Note: the PDK is modified. The flow below ran on IHP SG13G2 with a modified .lib file, in which the cells' delays, pin capacitances and power were randomly rescaled. The results are therefore not those of the original IHP SG13G2. The other PDK files (.lef, .gds, wire RC) are unchanged.

File: src/rtl/slot_dac_pkg.sv
// Shared constants, frame payload type and FSM state encoding for the slot DAC serializer.
package slot_dac_pkg;

    localparam int unsigned FRAME_BYTES = 6;
    localparam int unsigned SAMPLE_BITS = 24;
    localparam int unsigned SLOT_BCKS   = 32;
    localparam int unsigned FRAME_BITS  = FRAME_BYTES * 8;
    localparam int unsigned BIT_CNT_W   = $clog2(2 * SLOT_BCKS);
    localparam int unsigned SLOT_W      = $clog2(SLOT_BCKS);

    // One stereo frame, left sample in the upper half
    typedef struct packed {
        logic [SAMPLE_BITS-1:0] left;
        logic [SAMPLE_BITS-1:0] right;
    } frame_t;

    typedef enum logic [1:0] {
        IDLE = 2'd0,
        FILL = 2'd1,
        RUN  = 2'd2
    } slot_dac_state_e;

endpackage

File: src/rtl/slot_dac_serializer_if.sv
// Tracking-FIFO side and DAC-slot side signals of one serializer instance.
interface slot_dac_serializer_if #(
    parameter int unsigned ADDR_W = 11
);
    logic              enable;
    logic [ADDR_W-1:0] fifo_addr_in;
    logic [ADDR_W-1:0] fifo_addr_out;
    logic [7:0]        fifo_data;
    logic              fifo_read;
    logic              dac_bck;
    logic              dac_lrck;
    logic              dac_sdata;
    logic              underrun;
    logic              underrun_clear;

    modport master (
        output enable, fifo_addr_in, fifo_addr_out, fifo_data, underrun_clear,
        input  fifo_read, dac_bck, dac_lrck, dac_sdata, underrun
    );

    modport slave (
        input  enable, fifo_addr_in, fifo_addr_out, fifo_data, underrun_clear,
        output fifo_read, dac_bck, dac_lrck, dac_sdata, underrun
    );
endinterface

File: src/rtl/slot_dac_frame_fetch.sv
// Pulls one whole stereo frame (6 bytes) from the tracking FIFO into a holding register.
module slot_dac_frame_fetch
    import slot_dac_pkg::*;
#(
    parameter int unsigned ADDR_W = 11
) (
    input  logic              clk,
    input  logic              reset,
    input  logic              i_fetch_en,
    input  logic [ADDR_W-1:0] i_addr_in,
    input  logic [ADDR_W-1:0] i_addr_out,
    input  logic [7:0]        i_data,
    input  logic              i_take,
    output logic              o_read,
    output frame_t            o_hold,
    output logic              o_full
);

    localparam int unsigned CNT_W = $clog2(FRAME_BYTES + 1);

    logic [ADDR_W-1:0]     w_avail;
    logic                  w_start;
    logic                  r_busy;
    logic                  r_read;
    logic                  r_cap_vld;
    logic                  r_full;
    logic [CNT_W-1:0]      r_rd_cnt;
    logic [CNT_W-1:0]      r_cap_cnt;
    logic [FRAME_BITS-1:0] r_hold;

    // Modular pointer difference handles wrap for free
    assign w_avail = i_addr_in - i_addr_out;
    assign w_start = i_fetch_en && !r_full && !r_busy && (w_avail >= ADDR_W'(FRAME_BYTES));

    always_ff @(posedge clk) begin
        if (reset) begin
            r_busy    <= 1'b0;
            r_read    <= 1'b0;
            r_cap_vld <= 1'b0;
            r_full    <= 1'b0;
            r_rd_cnt  <= '0;
            r_cap_cnt <= '0;
            r_hold    <= '0;
        end else begin
            r_cap_vld <= r_read;

            if (w_start) begin
                r_busy   <= 1'b1;
                r_read   <= 1'b1;
                r_rd_cnt <= CNT_W'(1);
            end else if (r_busy && (r_rd_cnt != CNT_W'(FRAME_BYTES))) begin
                r_read   <= 1'b1;
                r_rd_cnt <= r_rd_cnt + CNT_W'(1);
            end else begin
                r_read <= 1'b0;
            end

            if (i_take) begin
                r_full <= 1'b0;
            end

            // Byte arrives the cycle after its pop; first byte ends up in the MSBs
            if (r_cap_vld) begin
                r_hold <= {r_hold[FRAME_BITS-9:0], i_data};
                if (r_cap_cnt == CNT_W'(FRAME_BYTES - 1)) begin
                    r_full    <= 1'b1;
                    r_busy    <= 1'b0;
                    r_cap_cnt <= '0;
                end else begin
                    r_cap_cnt <= r_cap_cnt + CNT_W'(1);
                end
            end
        end
    end

    assign o_read = r_read;
    assign o_hold = r_hold;
    assign o_full = r_full;

endmodule

File: src/rtl/slot_dac_serializer.sv
// Left-justified 24-bit stereo serializer for one DAC slot, fed from its tracking FIFO.
// Define SLOT_DAC_SER_UNDERRUN_REPEAT_EN to re-send the previous frame on underrun.
module slot_dac_serializer
    import slot_dac_pkg::*;
#(
    parameter int unsigned BCK_DIV = 8,
    parameter int unsigned ADDR_W  = 11
) (
    input  logic                 clk,
    input  logic                 reset,
    slot_dac_serializer_if.slave bus
);

    localparam int unsigned DIV_W = (BCK_DIV > 1) ? $clog2(BCK_DIV) : 1;

    slot_dac_state_e       r_state;
    slot_dac_state_e       w_state_nxt;
    logic [DIV_W-1:0]      r_div;
    logic                  r_bck;
    logic                  r_lrck;
    logic                  r_sdata;
    logic                  r_underrun;
    logic [BIT_CNT_W-1:0]  r_bit;
    logic [BIT_CNT_W-1:0]  w_bit_nxt;
    logic [FRAME_BITS-1:0] r_shift;
    logic [FRAME_BITS-1:0] w_frame;
    logic [FRAME_BITS-1:0] w_fill;
    logic                  w_fall;
    logic                  w_boundary;
    logic                  w_load;
    logic                  w_take;
    logic                  w_urun;
    logic                  w_full;
    logic                  w_read;
    frame_t                w_hold;

    slot_dac_frame_fetch #(
        .ADDR_W (ADDR_W)
    ) u_fetch (
        .clk        (clk),
        .reset      (reset),
        .i_fetch_en (bus.enable),
        .i_addr_in  (bus.fifo_addr_in),
        .i_addr_out (bus.fifo_addr_out),
        .i_data     (bus.fifo_data),
        .i_take     (w_take),
        .o_read     (w_read),
        .o_hold     (w_hold),
        .o_full     (w_full)
    );

    assign w_fall     = (r_state == RUN) && r_bck && (r_div == DIV_W'(BCK_DIV - 1));
    assign w_boundary = w_fall && (r_bit == BIT_CNT_W'(2 * SLOT_BCKS - 1));
    assign w_bit_nxt  = r_bit + BIT_CNT_W'(1);

`ifdef SLOT_DAC_SER_UNDERRUN_REPEAT_EN
    logic [FRAME_BITS-1:0] r_last;

    always_ff @(posedge clk) begin
        if (reset) begin
            r_last <= '0;
        end else if (w_load) begin
            r_last <= w_frame;
        end
    end

    assign w_fill = r_last;
`else
    assign w_fill = '0;
`endif

    assign w_frame = w_full ? w_hold : w_fill;

    always_ff @(posedge clk) begin
        if (reset) begin
            r_state <= IDLE;
        end else begin
            r_state <= w_state_nxt;
        end
    end

    // Next state plus frame load / holding release / underrun decisions
    always_comb begin
        w_state_nxt = r_state;
        w_load      = 1'b0;
        w_take      = 1'b0;
        w_urun      = 1'b0;
        case (r_state)
            IDLE: begin
                if (bus.enable) begin
                    w_state_nxt = FILL;
                end
            end
            FILL: begin
                if (!bus.enable) begin
                    w_state_nxt = IDLE;
                end else if (w_full) begin
                    w_load      = 1'b1;
                    w_take      = 1'b1;
                    w_state_nxt = RUN;
                end
            end
            RUN: begin
                if (w_boundary) begin
                    if (!bus.enable) begin
                        w_state_nxt = IDLE;
                    end else begin
                        w_load = 1'b1;
                        w_take = w_full;
                        w_urun = !w_full;
                    end
                end
            end
            default: w_state_nxt = IDLE;
        endcase
    end

    always_ff @(posedge clk) begin
        if (reset) begin
            r_div      <= '0;
            r_bck      <= 1'b0;
            r_lrck     <= 1'b0;
            r_sdata    <= 1'b0;
            r_bit      <= '0;
            r_shift    <= '0;
            r_underrun <= 1'b0;
        end else begin
            // BCK divider restarts on entry to RUN so the first rise lands BCK_DIV cycles later
            if ((r_state == RUN) && (w_state_nxt == RUN)) begin
                if (r_div == DIV_W'(BCK_DIV - 1)) begin
                    r_div <= '0;
                    r_bck <= ~r_bck;
                end else begin
                    r_div <= r_div + DIV_W'(1);
                end
            end else begin
                r_div <= '0;
                r_bck <= 1'b0;
            end

            if (w_state_nxt != RUN) begin
                r_lrck  <= 1'b0;
                r_sdata <= 1'b0;
                r_bit   <= '0;
            end else if (w_load) begin
                r_shift <= {w_frame[FRAME_BITS-2:0], 1'b0};
                r_sdata <= w_frame[FRAME_BITS-1];
                r_lrck  <= 1'b0;
                r_bit   <= '0;
            end else if (w_fall) begin
                r_bit  <= w_bit_nxt;
                r_lrck <= w_bit_nxt[BIT_CNT_W-1];
                if (w_bit_nxt[SLOT_W-1:0] < SLOT_W'(SAMPLE_BITS)) begin
                    r_sdata <= r_shift[FRAME_BITS-1];
                    r_shift <= {r_shift[FRAME_BITS-2:0], 1'b0};
                end else begin
                    r_sdata <= 1'b0;
                end
            end

            if (w_urun) begin
                r_underrun <= 1'b1;
            end else if (bus.underrun_clear) begin
                r_underrun <= 1'b0;
            end
        end
    end

    assign bus.fifo_read = w_read;
    assign bus.dac_bck   = r_bck;
    assign bus.dac_lrck  = r_lrck;
    assign bus.dac_sdata = r_sdata;
    assign bus.underrun  = r_underrun;

endmodule

File: src/flat_wrapper.sv
// flat-port wrapper written by rule: the top's interface ports become plain ports
module slot_dac_serializer_flat import slot_dac_pkg::*;
#(
    parameter int unsigned BCK_DIV = 8,
    parameter int unsigned ADDR_W  = 11
)
  (clk, reset, bus_enable, bus_fifo_addr_in, bus_fifo_addr_out, bus_fifo_data, bus_underrun_clear, bus_fifo_read, bus_dac_bck, bus_dac_lrck, bus_dac_sdata, bus_underrun);
  slot_dac_serializer_if #(.ADDR_W(ADDR_W)) bus_i ();
  input  logic clk;
  input  logic reset;
  input wire logic [$bits(bus_i.enable)-1:0] bus_enable;
  input wire logic [$bits(bus_i.fifo_addr_in)-1:0] bus_fifo_addr_in;
  input wire logic [$bits(bus_i.fifo_addr_out)-1:0] bus_fifo_addr_out;
  input wire logic [$bits(bus_i.fifo_data)-1:0] bus_fifo_data;
  input wire logic [$bits(bus_i.underrun_clear)-1:0] bus_underrun_clear;
  output wire logic [$bits(bus_i.fifo_read)-1:0] bus_fifo_read;
  output wire logic [$bits(bus_i.dac_bck)-1:0] bus_dac_bck;
  output wire logic [$bits(bus_i.dac_lrck)-1:0] bus_dac_lrck;
  output wire logic [$bits(bus_i.dac_sdata)-1:0] bus_dac_sdata;
  output wire logic [$bits(bus_i.underrun)-1:0] bus_underrun;
  assign bus_i.enable = bus_enable;
  assign bus_i.fifo_addr_in = bus_fifo_addr_in;
  assign bus_i.fifo_addr_out = bus_fifo_addr_out;
  assign bus_i.fifo_data = bus_fifo_data;
  assign bus_i.underrun_clear = bus_underrun_clear;
  assign bus_fifo_read = bus_i.fifo_read;
  assign bus_dac_bck = bus_i.dac_bck;
  assign bus_dac_lrck = bus_i.dac_lrck;
  assign bus_dac_sdata = bus_i.dac_sdata;
  assign bus_underrun = bus_i.underrun;
  slot_dac_serializer #(.BCK_DIV(BCK_DIV), .ADDR_W(ADDR_W)) u_core (.clk(clk), .reset(reset), .bus(bus_i));
endmodule
File: config.mk
export PLATFORM = ihp-sg13g2
export DESIGN_NAME = slot_dac_serializer_flat
export DESIGN_NICKNAME = d
export VERILOG_FILES = /design/src/rtl/slot_dac_pkg.sv /design/src/rtl/slot_dac_serializer_if.sv /design/src/rtl/slot_dac_frame_fetch.sv /design/src/rtl/slot_dac_serializer.sv /design/src/flat_wrapper.sv
export SDC_FILE = /design/constraint.sdc
export NUM_CORES = 1
export LEC_CHECK = 0
export ABC_AREA = 0
export BUFFER_PORTS_ARGS = -buffer_cell sg13g2_buf_1
export CAP_MARGIN = 10
export CORE_ASPECT_RATIO = 0.7
export CORE_MARGIN = 22
export CORE_UTILIZATION = 50
export DETAILED_ROUTE_END_ITERATION = 8
export LIB_FILES = /design/modified/sg13g2_stdcell_typ_1p20V_25C.lib
export PLACE_DENSITY_LB_ADDON = 0.12
export SLEW_MARGIN = 0
export SYNTH_ARGS = -nofsm -noshare
export SYNTH_HDL_FRONTEND = slang
export SYNTH_SLANG_ARGS = --single-unit
File: constraint.sdc
create_clock -name clk -period 1.2 [get_ports clk]
set_input_delay 0.06 -clock clk [delete_from_list [all_inputs] [get_ports clk]]
set_output_delay 0.06 -clock clk [all_outputs]
set_load 0.02 [all_outputs]
File: ihp-sg13g2_excerpts/config.mk
# Some lines of ihp-sg13g2/config.mk
# A value set with ?= is a default, which the design's own settings replace.
export DONT_USE_CELLS += \
sg13g2_lgcp_1 \
sg13g2_sighold \
sg13g2_slgcp_1 \
sg13g2_dfrbp_2
export IO_PLACER_V ?= Metal2
export IO_PLACER_H ?= Metal3
export CORE_MARGIN ?= 17.5
export PLACE_DENSITY ?= 0.65
export MIN_ROUTING_LAYER    ?= Metal2
export MAX_ROUTING_LAYER    ?= Metal5
File: ihp-sg13g2_excerpts/tech.lef
# Some lines of ihp-sg13g2/lef/sg13g2_tech.lef
LAYER Metal1
  TYPE ROUTING ;
  DIRECTION HORIZONTAL ;
  PITCH 0.42 ;
  WIDTH 0.16 ;
END Metal1
LAYER Metal2
  TYPE ROUTING ;
  DIRECTION VERTICAL ;
  PITCH 0.48 ;
  WIDTH 0.20 ;
END Metal2
LAYER Metal3
  TYPE ROUTING ;
  DIRECTION HORIZONTAL ;
  PITCH 0.42 ;
  WIDTH 0.20 ;
END Metal3
LAYER Metal4
  TYPE ROUTING ;
  DIRECTION VERTICAL ;
  PITCH 0.48 ;
  WIDTH 0.20 ;
END Metal4
LAYER Metal5
  TYPE ROUTING ;
  DIRECTION HORIZONTAL ;
  PITCH 0.42 ;
  WIDTH 0.20 ;
END Metal5
# Some lines of ihp-sg13g2/lef/sg13g2_stdcell.lef
SITE CoreSite
  CLASS CORE ;
  SIZE 0.48 BY 3.78 ;
END CoreSite
File: ihp-sg13g2_excerpts/setRC.tcl
# Some lines of ihp-sg13g2/setRC.tcl
# kohm/um and pF/um, for estimates until the routed wires are extracted.
set_layer_rc -layer Metal2 -resistance 2.53519E-03 -capacitance 1.69121E-04
set_layer_rc -layer Metal3 -resistance 1.54329E-03 -capacitance 1.82832E-04
set_layer_rc -layer Metal4 -resistance 6.31424E-04 -capacitance 1.66454E-04
set_layer_rc -layer Metal5 -resistance 6.84051E-04 -capacitance 8.57431E-05
set_wire_rc -signal -resistance 2.07259E-03 -capacitance 1.73072E-04
set_wire_rc -clock -resistance 2.48603E-03 -capacitance 1.44812E-04
File: ihp-sg13g2_excerpts/modified/cells.lib
/* modified .lib: these are not the original PDK's values */
/* Excerpt of the modified library that the flow read. It holds, for a selection of cell families,
   the type with the most total area after synthesis. Some cells of the worst setup path after
   synthesis are included. Some of that path's arcs have their delay table, with only the index
   points near the path's slews and loads. Of an arc's conditions, only those that set its delay on
   the path are kept. The other tables are samples, cut to their first index points. Everything else
   is left out. */
/* /design/modified/sg13g2_stdcell_typ_1p20V_25C.lib (modified) */
library (sg13g2_stdcell_typ_1p20V_25C) {
  delay_model : table_lookup;
  capacitive_load_unit (1,pf);
  leakage_power_unit : "1pW";
  time_unit : "1ns";
  voltage_unit : "1V";
  input_threshold_pct_fall : 50;
  input_threshold_pct_rise : 50;
  nom_voltage : 1.2;
  output_threshold_pct_fall : 50;
  output_threshold_pct_rise : 50;
  slew_lower_threshold_pct_fall : 20;
  slew_lower_threshold_pct_rise : 20;
  slew_upper_threshold_pct_fall : 80;
  slew_upper_threshold_pct_rise : 80;
  power_lut_template (POWER_7x7ds1) {
    variable_1 : input_transition_time;
    variable_2 : total_output_net_capacitance;
  }
  lu_table_template (TIMING_DELAY_7x7ds1) {
    variable_1 : input_net_transition;
    variable_2 : total_output_net_capacitance;
  }
  power_lut_template (passive_POWER_7x1ds1) {
    variable_1 : input_transition_time;
  }
  cell (sg13g2_a221oi_1) {
    area : 14.5152;
    cell_leakage_power : 265.198;
    pin (Y) {
      direction : "output";
      function : "!((A1*A2)+(B1*B2)+C1)";
      max_capacitance : 0.3;
      timing () {
        related_pin : "C1";
        timing_sense : negative_unate;
        timing_type : combinational;
        when : "(!A1 * !A2 * B1 * !B2)";
        cell_rise (TIMING_DELAY_7x7ds1) {
          index_1 ("0.0186, 0.0966, 0.174");
          index_2 ("0.001, 0.0234, 0.039");
          values ( \
            "0.0541435, 0.202818, 0.30411", \
            "0.0794177, 0.23156, 0.333296", \
            "0.0972699, 0.2601, 0.361732" \
          );
        }
      }
      internal_power () {
        related_pin : "C1";
        rise_power (POWER_7x7ds1) {
          index_1 ("0.0186, 0.0966");
          index_2 ("0.001, 0.0234");
          values ( \
            "0.00432524, 0.00468789", \
            "0.00415895, 0.00441052" \
          );
        }
      }
    }
    pin (A1) {
      direction : "input";
      capacitance : 0.00299622;
    }
    pin (A2) {
      direction : "input";
      capacitance : 0.00303249;
    }
    pin (B1) {
      direction : "input";
      capacitance : 0.00295378;
    }
    pin (B2) {
      direction : "input";
      capacitance : 0.0030508;
    }
    pin (C1) {
      direction : "input";
      capacitance : 0.00288446;
    }
  }
  cell (sg13g2_and2_1) {
    area : 9.072;
    pin (X) {
      direction : "output";
      function : "(A*B)";
      max_capacitance : 0.3;
      timing () {
        related_pin : "A";
        timing_sense : positive_unate;
        timing_type : combinational;
        cell_fall (TIMING_DELAY_7x7ds1) {
          index_1 ("0.0186, 0.0966");
          index_2 ("0.001, 0.0234, 0.039");
          values ( \
            "0.0327007, 0.0651328, 0.0853888", \
            "0.0521638, 0.0854044, 0.105742" \
          );
        }
      }
    }
    pin (A) {
      direction : "input";
      capacitance : 0.00188149;
    }
    pin (B) {
      direction : "input";
      capacitance : 0.00187673;
    }
  }
  cell (sg13g2_and3_1) {
    area : 12.7008;
    cell_leakage_power : 332.923;
    pin (X) {
      direction : "output";
      function : "(A*B*C)";
      max_capacitance : 0.3;
    }
    pin (A) {
      direction : "input";
      capacitance : 0.00187643;
    }
    pin (B) {
      direction : "input";
      capacitance : 0.00186066;
    }
    pin (C) {
      direction : "input";
      capacitance : 0.00186664;
    }
  }
  cell (sg13g2_buf_1) {
    area : 7.2576;
    cell_leakage_power : 125.761;
    pin (X) {
      direction : "output";
      function : "A";
      max_capacitance : 0.3;
    }
    pin (A) {
      direction : "input";
      capacitance : 0.00219549;
    }
  }
  cell (sg13g2_buf_2) {
    area : 9.072;
    pin (X) {
      direction : "output";
      function : "A";
      max_capacitance : 0.6;
      timing () {
        related_pin : "A";
        timing_sense : positive_unate;
        timing_type : combinational;
        cell_fall (TIMING_DELAY_7x7ds1) {
          index_1 ("0.0186, 0.0966");
          index_2 ("0.001, 0.0468");
          values ( \
            "0.0433439, 0.0870233", \
            "0.0691034, 0.113706" \
          );
        }
      }
    }
    pin (A) {
      direction : "input";
      capacitance : 0.00254068;
    }
  }
  cell (sg13g2_dfrbpq_1) {
    area : 48.9888;
    cell_leakage_power : 724.933;
    pin (Q) {
      direction : "output";
      function : "IQ";
      max_capacitance : 0.3;
      timing () {
        related_pin : "CLK";
        timing_sense : non_unate;
        timing_type : rising_edge;
        cell_rise (TIMING_DELAY_7x7ds1) {
          index_1 ("0.0186, 0.0966");
          index_2 ("0.001, 0.0234");
          values ( \
            "0.118797, 0.168383", \
            "0.147351, 0.197374" \
          );
        }
      }
    }
    pin (CLK) {
      direction : "input";
      capacitance : 0.00240962;
      internal_power () {
        rise_power (passive_POWER_7x1ds1) {
          index_1 ("0.0186, 0.0966");
          values ( \
            "0.0135876, 0.0131124" \
          );
        }
      }
    }
    pin (D) {
      direction : "input";
      capacitance : 0.00123507;
    }
    pin (RESET_B) {
      direction : "input";
      capacitance : 0.00442539;
    }
    ff (IQ,IQN) {
      clear : "RESET_B'";
      clocked_on : "CLK";
      next_state : "D";
    }
  }
  cell (sg13g2_inv_1) {
    area : 5.4432;
    cell_leakage_power : 124.116;
    pin (Y) {
      direction : "output";
      function : "!(A)";
      max_capacitance : 0.3;
      timing () {
        related_pin : "A";
        timing_sense : negative_unate;
        timing_type : combinational;
        cell_rise (TIMING_DELAY_7x7ds1) {
          index_1 ("0.0186, 0.0966, 0.174");
          index_2 ("0.001, 0.0234, 0.039");
          values ( \
            "0.0180969, 0.0747093, 0.112761", \
            "0.0350534, 0.112094, 0.151661", \
            "0.0435242, 0.141706, 0.185889" \
          );
        }
      }
    }
    pin (A) {
      direction : "input";
      capacitance : 0.00217926;
    }
  }
  cell (sg13g2_mux2_1) {
    area : 18.144;
    cell_leakage_power : 305.46;
    pin (X) {
      direction : "output";
      function : "(!S*A0)+(S*A1)";
      max_capacitance : 0.3;
      timing () {
        related_pin : "A0";
        timing_sense : positive_unate;
        timing_type : combinational;
        cell_rise (TIMING_DELAY_7x7ds1) {
          index_1 ("0.0186, 0.0966, 0.174");
          index_2 ("0.001, 0.0234, 0.039");
          values ( \
            "0.068431, 0.1296, 0.168049", \
            "0.0991918, 0.160649, 0.199182", \
            "0.120124, 0.182355, 0.221012" \
          );
        }
      }
    }
    pin (A0) {
      direction : "input";
      capacitance : 0.00291958;
    }
    pin (A1) {
      direction : "input";
      capacitance : 0.00302884;
    }
    pin (S) {
      direction : "input";
      capacitance : 0.00530283;
    }
  }
  cell (sg13g2_nand2_2) {
    area : 10.8864;
    pin (Y) {
      direction : "output";
      function : "!(A*B)";
      max_capacitance : 0.6;
      timing () {
        related_pin : "B";
        timing_sense : negative_unate;
        timing_type : combinational;
        cell_fall (TIMING_DELAY_7x7ds1) {
          index_1 ("0.0186, 0.0966");
          index_2 ("0.001, 0.0468");
          values ( \
            "0.0335398, 0.133185", \
            "0.0573555, 0.170153" \
          );
        }
      }
    }
    pin (A) {
      direction : "input";
      capacitance : 0.00469696;
    }
    pin (B) {
      direction : "input";
      capacitance : 0.00479903;
    }
  }
  cell (sg13g2_nand2b_1) {
    area : 9.072;
    cell_leakage_power : 132.477;
    pin (Y) {
      direction : "output";
      function : "!(!A_N*B)";
      max_capacitance : 0.3;
      internal_power () {
        related_pin : "B";
        rise_power (POWER_7x7ds1) {
          index_1 ("0.0186, 0.0966");
          index_2 ("0.001, 0.0234, 0.039");
          values ( \
            "0.00167041, 0.00179559, 0.00177418", \
            "0.00155212, 0.00168775, 0.0017075" \
          );
        }
      }
    }
    pin (A_N) {
      direction : "input";
      capacitance : 0.00188343;
    }
    pin (B) {
      direction : "input";
      capacitance : 0.00254131;
    }
  }
  cell (sg13g2_nor3_1) {
    area : 9.072;
    cell_leakage_power : 98.8875;
    pin (Y) {
      direction : "output";
      function : "!(A+B+C)";
      max_capacitance : 0.3;
      timing () {
        related_pin : "B";
        timing_sense : negative_unate;
        timing_type : combinational;
        cell_fall (TIMING_DELAY_7x7ds1) {
          index_1 ("0.0186, 0.0966, 0.174");
          index_2 ("0.001, 0.0234");
          values ( \
            "0.0164161, 0.0460864", \
            "0.0333182, 0.074049", \
            "0.0428316, 0.095223" \
          );
        }
      }
    }
    pin (A) {
      direction : "input";
      capacitance : 0.00313142;
    }
    pin (B) {
      direction : "input";
      capacitance : 0.00314315;
    }
    pin (C) {
      direction : "input";
      capacitance : 0.00301471;
    }
  }
  cell (sg13g2_o21ai_1) {
    area : 9.072;
    cell_leakage_power : 139.304;
    pin (Y) {
      direction : "output";
      function : "!((A1+A2)*B1)";
      max_capacitance : 0.3;
      timing () {
        related_pin : "B1";
        timing_sense : negative_unate;
        timing_type : combinational;
        when : "(!A1 * A2)";
        cell_rise (TIMING_DELAY_7x7ds1) {
          index_1 ("0.0186, 0.0966");
          index_2 ("0.001, 0.0234");
          values ( \
            "0.01861, 0.0737427", \
            "0.0354943, 0.104552" \
          );
        }
      }
    }
    pin (A1) {
      direction : "input";
      capacitance : 0.00262981;
    }
    pin (A2) {
      direction : "input";
      capacitance : 0.00260567;
    }
    pin (B1) {
      direction : "input";
      capacitance : 0.00250351;
    }
  }
  cell (sg13g2_or2_1) {
    area : 9.072;
    cell_leakage_power : 135.576;
    pin (X) {
      direction : "output";
      function : "(A+B)";
      max_capacitance : 0.3;
      timing () {
        related_pin : "A";
        timing_sense : positive_unate;
        timing_type : combinational;
        cell_rise (TIMING_DELAY_7x7ds1) {
          index_1 ("0.0186, 0.0966, 0.174");
          index_2 ("0.001, 0.0234, 0.039");
          values ( \
            "0.0552394, 0.119894, 0.162459", \
            "0.0916598, 0.156827, 0.199444", \
            "0.115147, 0.181167, 0.223743" \
          );
        }
      }
    }
    pin (A) {
      direction : "input";
      capacitance : 0.00195031;
    }
    pin (B) {
      direction : "input";
      capacitance : 0.00181472;
    }
  }
  cell (sg13g2_tiehi) {
    area : 7.2576;
    cell_leakage_power : 114.39;
    pin (L_HI) {
      direction : "output";
      function : "1";
    }
  }
  cell (sg13g2_xnor2_1) {
    area : 14.5152;
    cell_leakage_power : 290.203;
    pin (Y) {
      direction : "output";
      function : "!(A^B)";
      max_capacitance : 0.3;
      timing () {
        related_pin : "A";
        timing_sense : non_unate;
        timing_type : combinational;
        cell_rise (TIMING_DELAY_7x7ds1) {
          index_1 ("0.0186, 0.0966, 0.174");
          index_2 ("0.001, 0.0234");
          values ( \
            "0.0315497, 0.108121", \
            "0.0475239, 0.126778", \
            "0.0574474, 0.142893" \
          );
        }
      }
    }
    pin (A) {
      direction : "input";
      capacitance : 0.00410391;
    }
    pin (B) {
      direction : "input";
      capacitance : 0.00371447;
    }
  }
}
The following results are with the modified .lib, not the original.
# Word level (Yosys, flattened, before mapping)
# Index checks and enable logic that the tools add are counted.
# Widths: inputs -> output; s select.
[word_totals]
wordCells = 92
ram_bits = 0
regBits = 121
romBits = 0
mem_count = 0
latch_bits = 0
out_inout_bits = 5
in_bits = 34
[classes]
mux = 37
n_mul = 0
div_mod_pow = 0
bitwise_logic = 3
magnitude_cmp = 2
add_sub_neg = 5
eq_ne = 8
shift = 0
n_reduce_logical = 21
[ops]
columns = ["cell", "n"]
rows = [
  ["$mux 48", 4],
  ["$mux 1", 24],
  ["$ge 11x3->1 const B", 1],
  ["$sub 11x11->11", 1],
  ["$mux 2", 5],
  ["$add 3x1->3 const B", 3],
  ["$logic_and 1x1->1", 8],
  ["$reduce_bool 2->1", 4],
  ["$add 6x1->6 const B", 1],
  ["$eq 3x3->1 const B", 2],
  ["$eq 6x6->1 const B", 1],
  ["$pmux 2 s3", 1],
  ["$reduce_or 2->1", 3],
  ["$reduce_or 3->1", 2],
  ["$lt 5x5->1 const B", 1],
  ["$eq 2x2->1 const B", 2],
  ["$pmux 1 s2", 2],
  ["$mux 3", 1],
  ["$ne 3x3->1 const B", 1],
  ["$not 1->1", 3],
  ["$reduce_and 3->1", 1],
  ["$eq 2x1->1 const B", 1],
  ["$logic_not 1->1", 2],
  ["$logic_not 2->1", 1],
  ["$ne 2x2->1 const B", 1],
]

# Longest topological paths before layout
[depth]
depth_word = 10
mapped_depth = 12
depth_no_buf = 8

# Cells and area by module
# A second synthesis with hierarchy kept.
[hier_totals]
hier_cells = 742
area_unflattened_um2 = 12029.4
[by_module_without_submodules]
columns = ["mod", "cells_each", "area_per_inst_um2", "n_inst", "seq_area_each_um2"]
rows = [
  ["slot_dac_serializer", 396, 6662.5, 1, 2988.3],
  ["slot_dac_frame_fetch", 346, 5366.9, 1, 2841.4],
]

# Worst setup path after synthesis
# Ideal clock, no wire load.
[synth_path]
kind = "reg-to-reg"
start = "reg u_core.r_div[0]"
end = "reg u_core.r_shift[38]"
synth_period_minus_slack_ps = 1103
setup_time_ps = 90
arrival_ps = 1013
setup_slack_ps = 97
required_ps = 1110
path_buffers = 4
stages_incl_launch_ff = 13
cell_sequence = "dfrbpq_1 nand3_1 nor4_2 nand4_1 buf_2 o21ai_1 nand2_2 and2_1 buf_1 buf_4 buf_4 a221oi_1 nor3_1"
[synth_via]
elab_chain_len = 8
elab_cells_between_ends = 13
classes_between = "2 x eq/ne; 5 x mux; 1 x bitwise; 5 x reduce/logical"
[synth_lines]
columns = ["item", "line_no", "rtl"]
rows = [
  ["from (decl)", "slot_dac_serializer.sv:18", "logic [DIV_W-1:0] r_div;"],
  ["from (signal assigned)", "slot_dac_serializer.sv:134", "r_div <= r_div + DIV_W'(1);"],
  ["$eq 3x3->1 (*)", "slot_dac_serializer.sv:52", "assign w_fall = (r_state == RUN) && r_bck && (r_div == DIV_W'(BCK_DIV - 1));"],
  ["$logic_and 1x1->1 (*)", "slot_dac_serializer.sv:52", ""],
  ["$logic_and 1x1->1", "slot_dac_serializer.sv:53", "assign w_boundary = w_fall && (r_bit == BIT_CNT_W'(2 * SLOT_BCKS - 1));"],
  ["$mux 2", "slot_dac_serializer.sv:104", "if (w_boundary) begin"],
  ["$pmux 2 s3", "slot_dac_serializer.sv:88", "case (r_state)"],
  ["$ne 2x2->1", "slot_dac_serializer.sv:141", "if (w_state_nxt != RUN) begin"],
  ["$not 1->1 (no source line)", "-", ""],
  ["$reduce_and 3->1 (no source line)", "-", ""],
  ["to (signal assigned)", "slot_dac_serializer.sv:146", "r_shift <= {w_frame[FRAME_BITS-2:0], 1'b0};"],
  ["to (signal assigned)", "slot_dac_serializer.sv:155", "r_shift <= {r_shift[FRAME_BITS-2:0], 1'b0};"],
  ["to (decl)", "slot_dac_serializer.sv:25", "logic [FRAME_BITS-1:0] r_shift;"],
]
# Every way passes the cells marked *; elsewhere a longest branch is shown, timed or not.
# A chain may end at the register's enable or synchronous reset.

# Final worst setup path
[layout_path]
start = "reg u_core.r_bit[0]"
end = "reg u_core.r_shift[46]"
[layout_via]
elab_chain_len = 7
elab_cells_between_ends = 14
classes_between = "1 x add/sub; 1 x order compare; 2 x eq/ne; 5 x mux; 1 x bitwise; 4 x reduce/logical"
[layout_lines]
columns = ["item", "line_no", "rtl"]
rows = [
  ["from (decl)", "slot_dac_serializer.sv:23", "logic [BIT_CNT_W-1:0] r_bit;"],
  ["from (signal assigned)", "slot_dac_serializer.sv:151", "r_bit <= w_bit_nxt;"],
  ["branches (longest 7 deep; another with $add 6x1->6)", "-", ""],
]
# Several ways; the timed one is not identified.

# Cells and area after synthesis, for the excerpt's cell types
[synth_cell_usage]
columns = ["cell_type", "n", "total_area_um2"]
rows = [
  ["dfrbpq_1", 119, 5829.7],
  ["a221oi_1", 51, 740.3],
  ["nand2b_1", 64, 580.6],
  ["nor3_1", 58, 526.2],
  ["buf_1", 30, 217.7],
  ["o21ai_1", 19, 172.4],
  ["xnor2_1", 11, 159.7],
  ["buf_2", 13, 117.9],
  ["inv_1", 13, 70.8],
  ["mux2_1", 3, 54.4],
  ["and3_1", 4, 50.8],
  ["and2_1", 4, 36.3],
  ["or2_1", 3, 27.2],
  ["nand2_2", 1, 10.9],
  ["tiehi", 1, 7.3],
  ["other types (14)", 246, 2101.0],
  ["all cells", 640, 10703.1],
]

# Slew, load and delay along the worst setup path after synthesis
# Ideal clock, no wire load.
[synth_launch]
kind = "reg-to-reg"
launch_clk_at_ns = 0.0000
[synth_path_arcs]
columns = ["cell_type", "arc", "edges", "in_slew_ns", "load_pF", "cell_delay_ns", "t_out_ns"]
rows = [
  ["dfrbpq_1", "CLK -> Q", "rise -> rise", 0.0000, 0.0121, 0.1365, 0.1365],
  ["nand3_1", "B -> Y", "rise -> fall", 0.0454, 0.0128, 0.1351, 0.2716],
  ["nor4_2", "B -> Y", "fall -> rise", 0.1291, 0.0116, 0.1217, 0.3933],
  ["nand4_1", "D -> Y", "rise -> fall", 0.0985, 0.0025, 0.1214, 0.5147],
  ["buf_2", "A -> X", "fall -> fall", 0.0718, 0.0147, 0.0742, 0.5888],
  ["o21ai_1", "B1 -> Y", "fall -> rise", 0.0263, 0.0069, 0.0352, 0.6240],
  ["nand2_2", "B -> Y", "rise -> fall", 0.0778, 0.0120, 0.0780, 0.7020],
  ["and2_1", "A -> X", "fall -> fall", 0.0536, 0.0022, 0.0432, 0.7452],
  ["buf_1", "A -> X", "fall -> fall", 0.0118, 0.0059, 0.0440, 0.7892],
  ["buf_4", "A -> X", "fall -> fall", 0.0202, 0.0300, 0.0592, 0.8484],
  ["buf_4", "A -> X", "fall -> fall", 0.0266, 0.0281, 0.0604, 0.9088],
  ["a221oi_1", "C1 -> Y", "fall -> rise", 0.0258, 0.0031, 0.0707, 0.9794],
  ["nor3_1", "B -> Y", "rise -> fall", 0.0975, 0.0012, 0.0339, 1.0133],
]
[synth_capture]
arrival_ns = 1.0133
required_ns = 1.1102
setup_slack_ns = 0.0969

The following results are with the modified .lib, not the original.
==> impl_metrics.ini <==
[route]
wirelength_metal2_um = 10700
via_per_inst = 5.67
drtIter0Drc = 276
drc_errors = 0
final_antenna_net_count = 0
wl_per_cell_um = 21.8
vias = 5104
wl_metal3_um = 8420
wirelength_um = 19700
wl_metal4_um = 520
dr.pass1.iters = 4

[global_route]
grt_usage_pct = 7.46
antenna_found_initial = 0
grt_start_max_net_pins = 17
grt_first_pass_wirelength_um = 32700
grt_pass1_vias = 5334
grt_overflow = 0

[min_path]
min_to = u_core.r_state[0]
min_from = bus_enable
hold_depth = 3
hp-class = in -> reg

[final_layout]
n_antenna_cell = 0
final_common_cell = tiehi
final-seq-area_um2 = 5840
area_growth_pct = 31.9
multi_input_area_um2 = 4390
nets = 927
drive_gt1_share_pct = 11.0
fillers = 1020
most-common-layout-cells = 119 x tiehi, 115 x dfrbpq_1, 93 x buf_1

[worst_setup_path]
end_kind = register
r2r-end = u_core.r_shift[46]
cp-start-kind = register
cpMostUsedCell = buf_2
crit_fanout = 8
critPathRequiredTime_ns = 1.35
cpPeakStageDelay_ns = 0.15
cp_slowest_cell = a221oi_1
reg2reg_slack_ns = 0.03
crit_type = reg -> reg
worst_ep_arrival_time_ns = 1.32
r2r_cells = 12
crit_path_cell_trace = nand3_1, buf_2, nor4_2, nand4_1, buf_2, o21ai_1, nand2_2, buf_1, buf_8, buf_2, a221oi_1, nor3_1
r2r_start = u_core.r_bit[0]

[timing]
hold_viol_final = 0
timing.setup.tns_ns = 0
fmax_mhz = 856
slew_headroom_pct = 92.7
drv_fanout = 1
setup_viol = 0
finalCritPeriodShare_pct = 97.4
min_period_ns = 1.17
whs_ns = 0.0149
rsz0062_at_grt = yes
final_max_slew_viol_count = 0
clock_skew_ns = 0.0107
worst_pin_slew_ns = 0.183

[yosys]
syn_area_um2 = 10700
ys_warn_count = 1
ys_seq_elements = 119
syn-instance-count = 640
ys_seq_area_share_pct = 54.5
ys_types = 29
avgSynthCellArea_um2 = 16.7

[placement]
numPortBuffers = 38
place_congestion = 0.480
dpl.hpwl_um = 14400

[clocking]
root_buffer = buf_8
cts_sinks = 119
h-tree-depth = 5
clk_pin_slew_ns = 0.02
clockBufferDepth = 3
cts_tree = done
numCtsBuffers = 49
clk_latency_ns = 0.24

[run]
maxCapViolCount = 0

[floorplanning]
core-area_um2 = 21100
start_util_pct = 50.6
placementRows = 32
taps = 0
io_pins = 39
die_w_um = 219
die_y_um = 166
die_area_um2 = 36400

[pwr]
peakVddDrop_mv = 10.2
p_leak_nw = 926
powerDensity_nw_per_um2 = 828

[outcome]
status = complete, but fails checks
violations = max-fanout violations
[flip-flops by register name (all words and copies together), names as in the netlist]
signal                    cells
u_core.u_fetch.o_hold        48
u_core.r_shift               47
u_core.r_bit                  6
u_core.r_div                  3
u_core.u_fetch.r_cap_cnt      3
u_core.u_fetch.r_rd_cnt       3
u_core.r_state                2
u_core.bus.dac_bck            1
u_core.bus.dac_sdata          1
u_core.bus.underrun           1
u_core.u_fetch.o_full         1
u_core.u_fetch.o_read         1
u_core.u_fetch.r_busy         1
u_core.u_fetch.r_cap_vld      1
[synthesized netlist by cell type (all sizes together)]
master  instances  share of area [%]
dfrbpq        119                 54
nor2           71                4.8
nand2          69                4.7
nand2b         64                5.4
a21oi          62                5.3
nor3           58                4.9
a221oi         51                6.9
buf            49                3.9
o21ai          19                1.6
inv            13               0.66
xnor2          11                1.5
nor2b           9               0.76
nand3           8               0.68
a21o            5               0.59
xor2            5               0.68
and2            4               0.34
and3            4               0.47
nand4           4               0.41
mux2            3               0.51
or2             3               0.25
a22oi           2               0.20
nand3b          2               0.24
or3             2               0.24
and4            1               0.14
nor4            1               0.20
tiehi           1              0.068
[cell type report]
| type | instances | share of cell area, % |
|---|---|---|
| clock buffers | 58 | 11.2 |
| tie cells | 119 | 6.12 |
| flip-flops and latches | 119 | 41.4 |
| multi-input cells | 458 | 31.1 |
| repair buffers | 133 | 9.69 |
| inverters | 13 | 0.501 |
[power by group]
group,internal (mW),switching (mW),total (mW)
logic,0.150,0.216,0.366
registers,6.69,0.0235,6.72
clock network,3.13,1.47,4.60
total,9.98,1.71,11.7
[metal layers]
metal	track usage [%]	share of wire, %
Metal2	18.7	55
Metal3	11.9	43
Metal4	0.0242	2.6
Metal5	0	0.020
[logic make-up (layout without fill, tap and decap cells)]
logic type	after synthesis	in the layout	share of synthesized area [%]
and+or+nand+nor	300	300	23.6
buffers and inverters	62	204	4.61
AOI/OAI and AO/OA	139	139	14.6
muxes	3	3	0.509
DFF	119	119	54.5
xor gates and xnor gates	16	16	2.17
other	1	119	0.0678
[worst max path at each step]
stage / startpoint / end / cells after the start / slack [ns]
6_report: u_core.r_bit[0] / u_core.r_shift[46] / 12 / 0.03
5_1_grt: u_core.r_bit[0] / u_core.r_shift[46] / 12 / -0.05
4_1_cts: u_core.r_div[0] / u_core.r_shift[20] / 11 / 0.02
3_5_place_dp: bus_fifo_addr_in[0] / u_core.u_fetch.r_rd_cnt[0] / 10 / -0.005
3_3_place_gp: bus_fifo_addr_in[0] / u_core.u_fetch.r_rd_cnt[0] / 10 / 0.07
2_1_floorplan: u_core.r_div[0] / u_core.r_shift[38] / 12 / 0.1
[timing repair]
action                     in CTS  in global routing
pin swaps                       1                 34
setup endpoints to repair       3                 45
gates resized for setup         0                 32
hold endpoints to repair        9                  0
gates cloned                    0                  0
hold buffers                    9                  0
setup buffers                   1                  7
[worst max-delay path, delay by kind of cell (launching register included)]
kind / cells / cell delay (ns)
buf+inv: 5 / 0.37
compound gates: 2 / 0.19
flops: 1 / 0.14
simple gates: 5 / 0.40
[stage by stage]
| step | area, um2 | worst slack (ns) | util (%) | cells | total power, mW |
|---|---|---|---|---|---|
| 2_1_floorplan | 11600 | 0.0969 | - | 758 | 6.99 |
| 5_1_grt | 14100 | -0.0485 | 66.8 | 900 | 12.0 |
| 4_1_cts | 13900 | 0.0153 | 65.6 | 893 | 11.7 |
| 6_report | 14100 | 0.0315 | 66.8 | 900 | 11.7 |
| 3_5_place_dp | 12100 | -0.00526 | 57.3 | 825 | 7.09 |
| 3_3_place_gp | 12100 | 0.0707 | 57.3 | 825 | 7.08 |
Power figures use the tool's default switching activity.
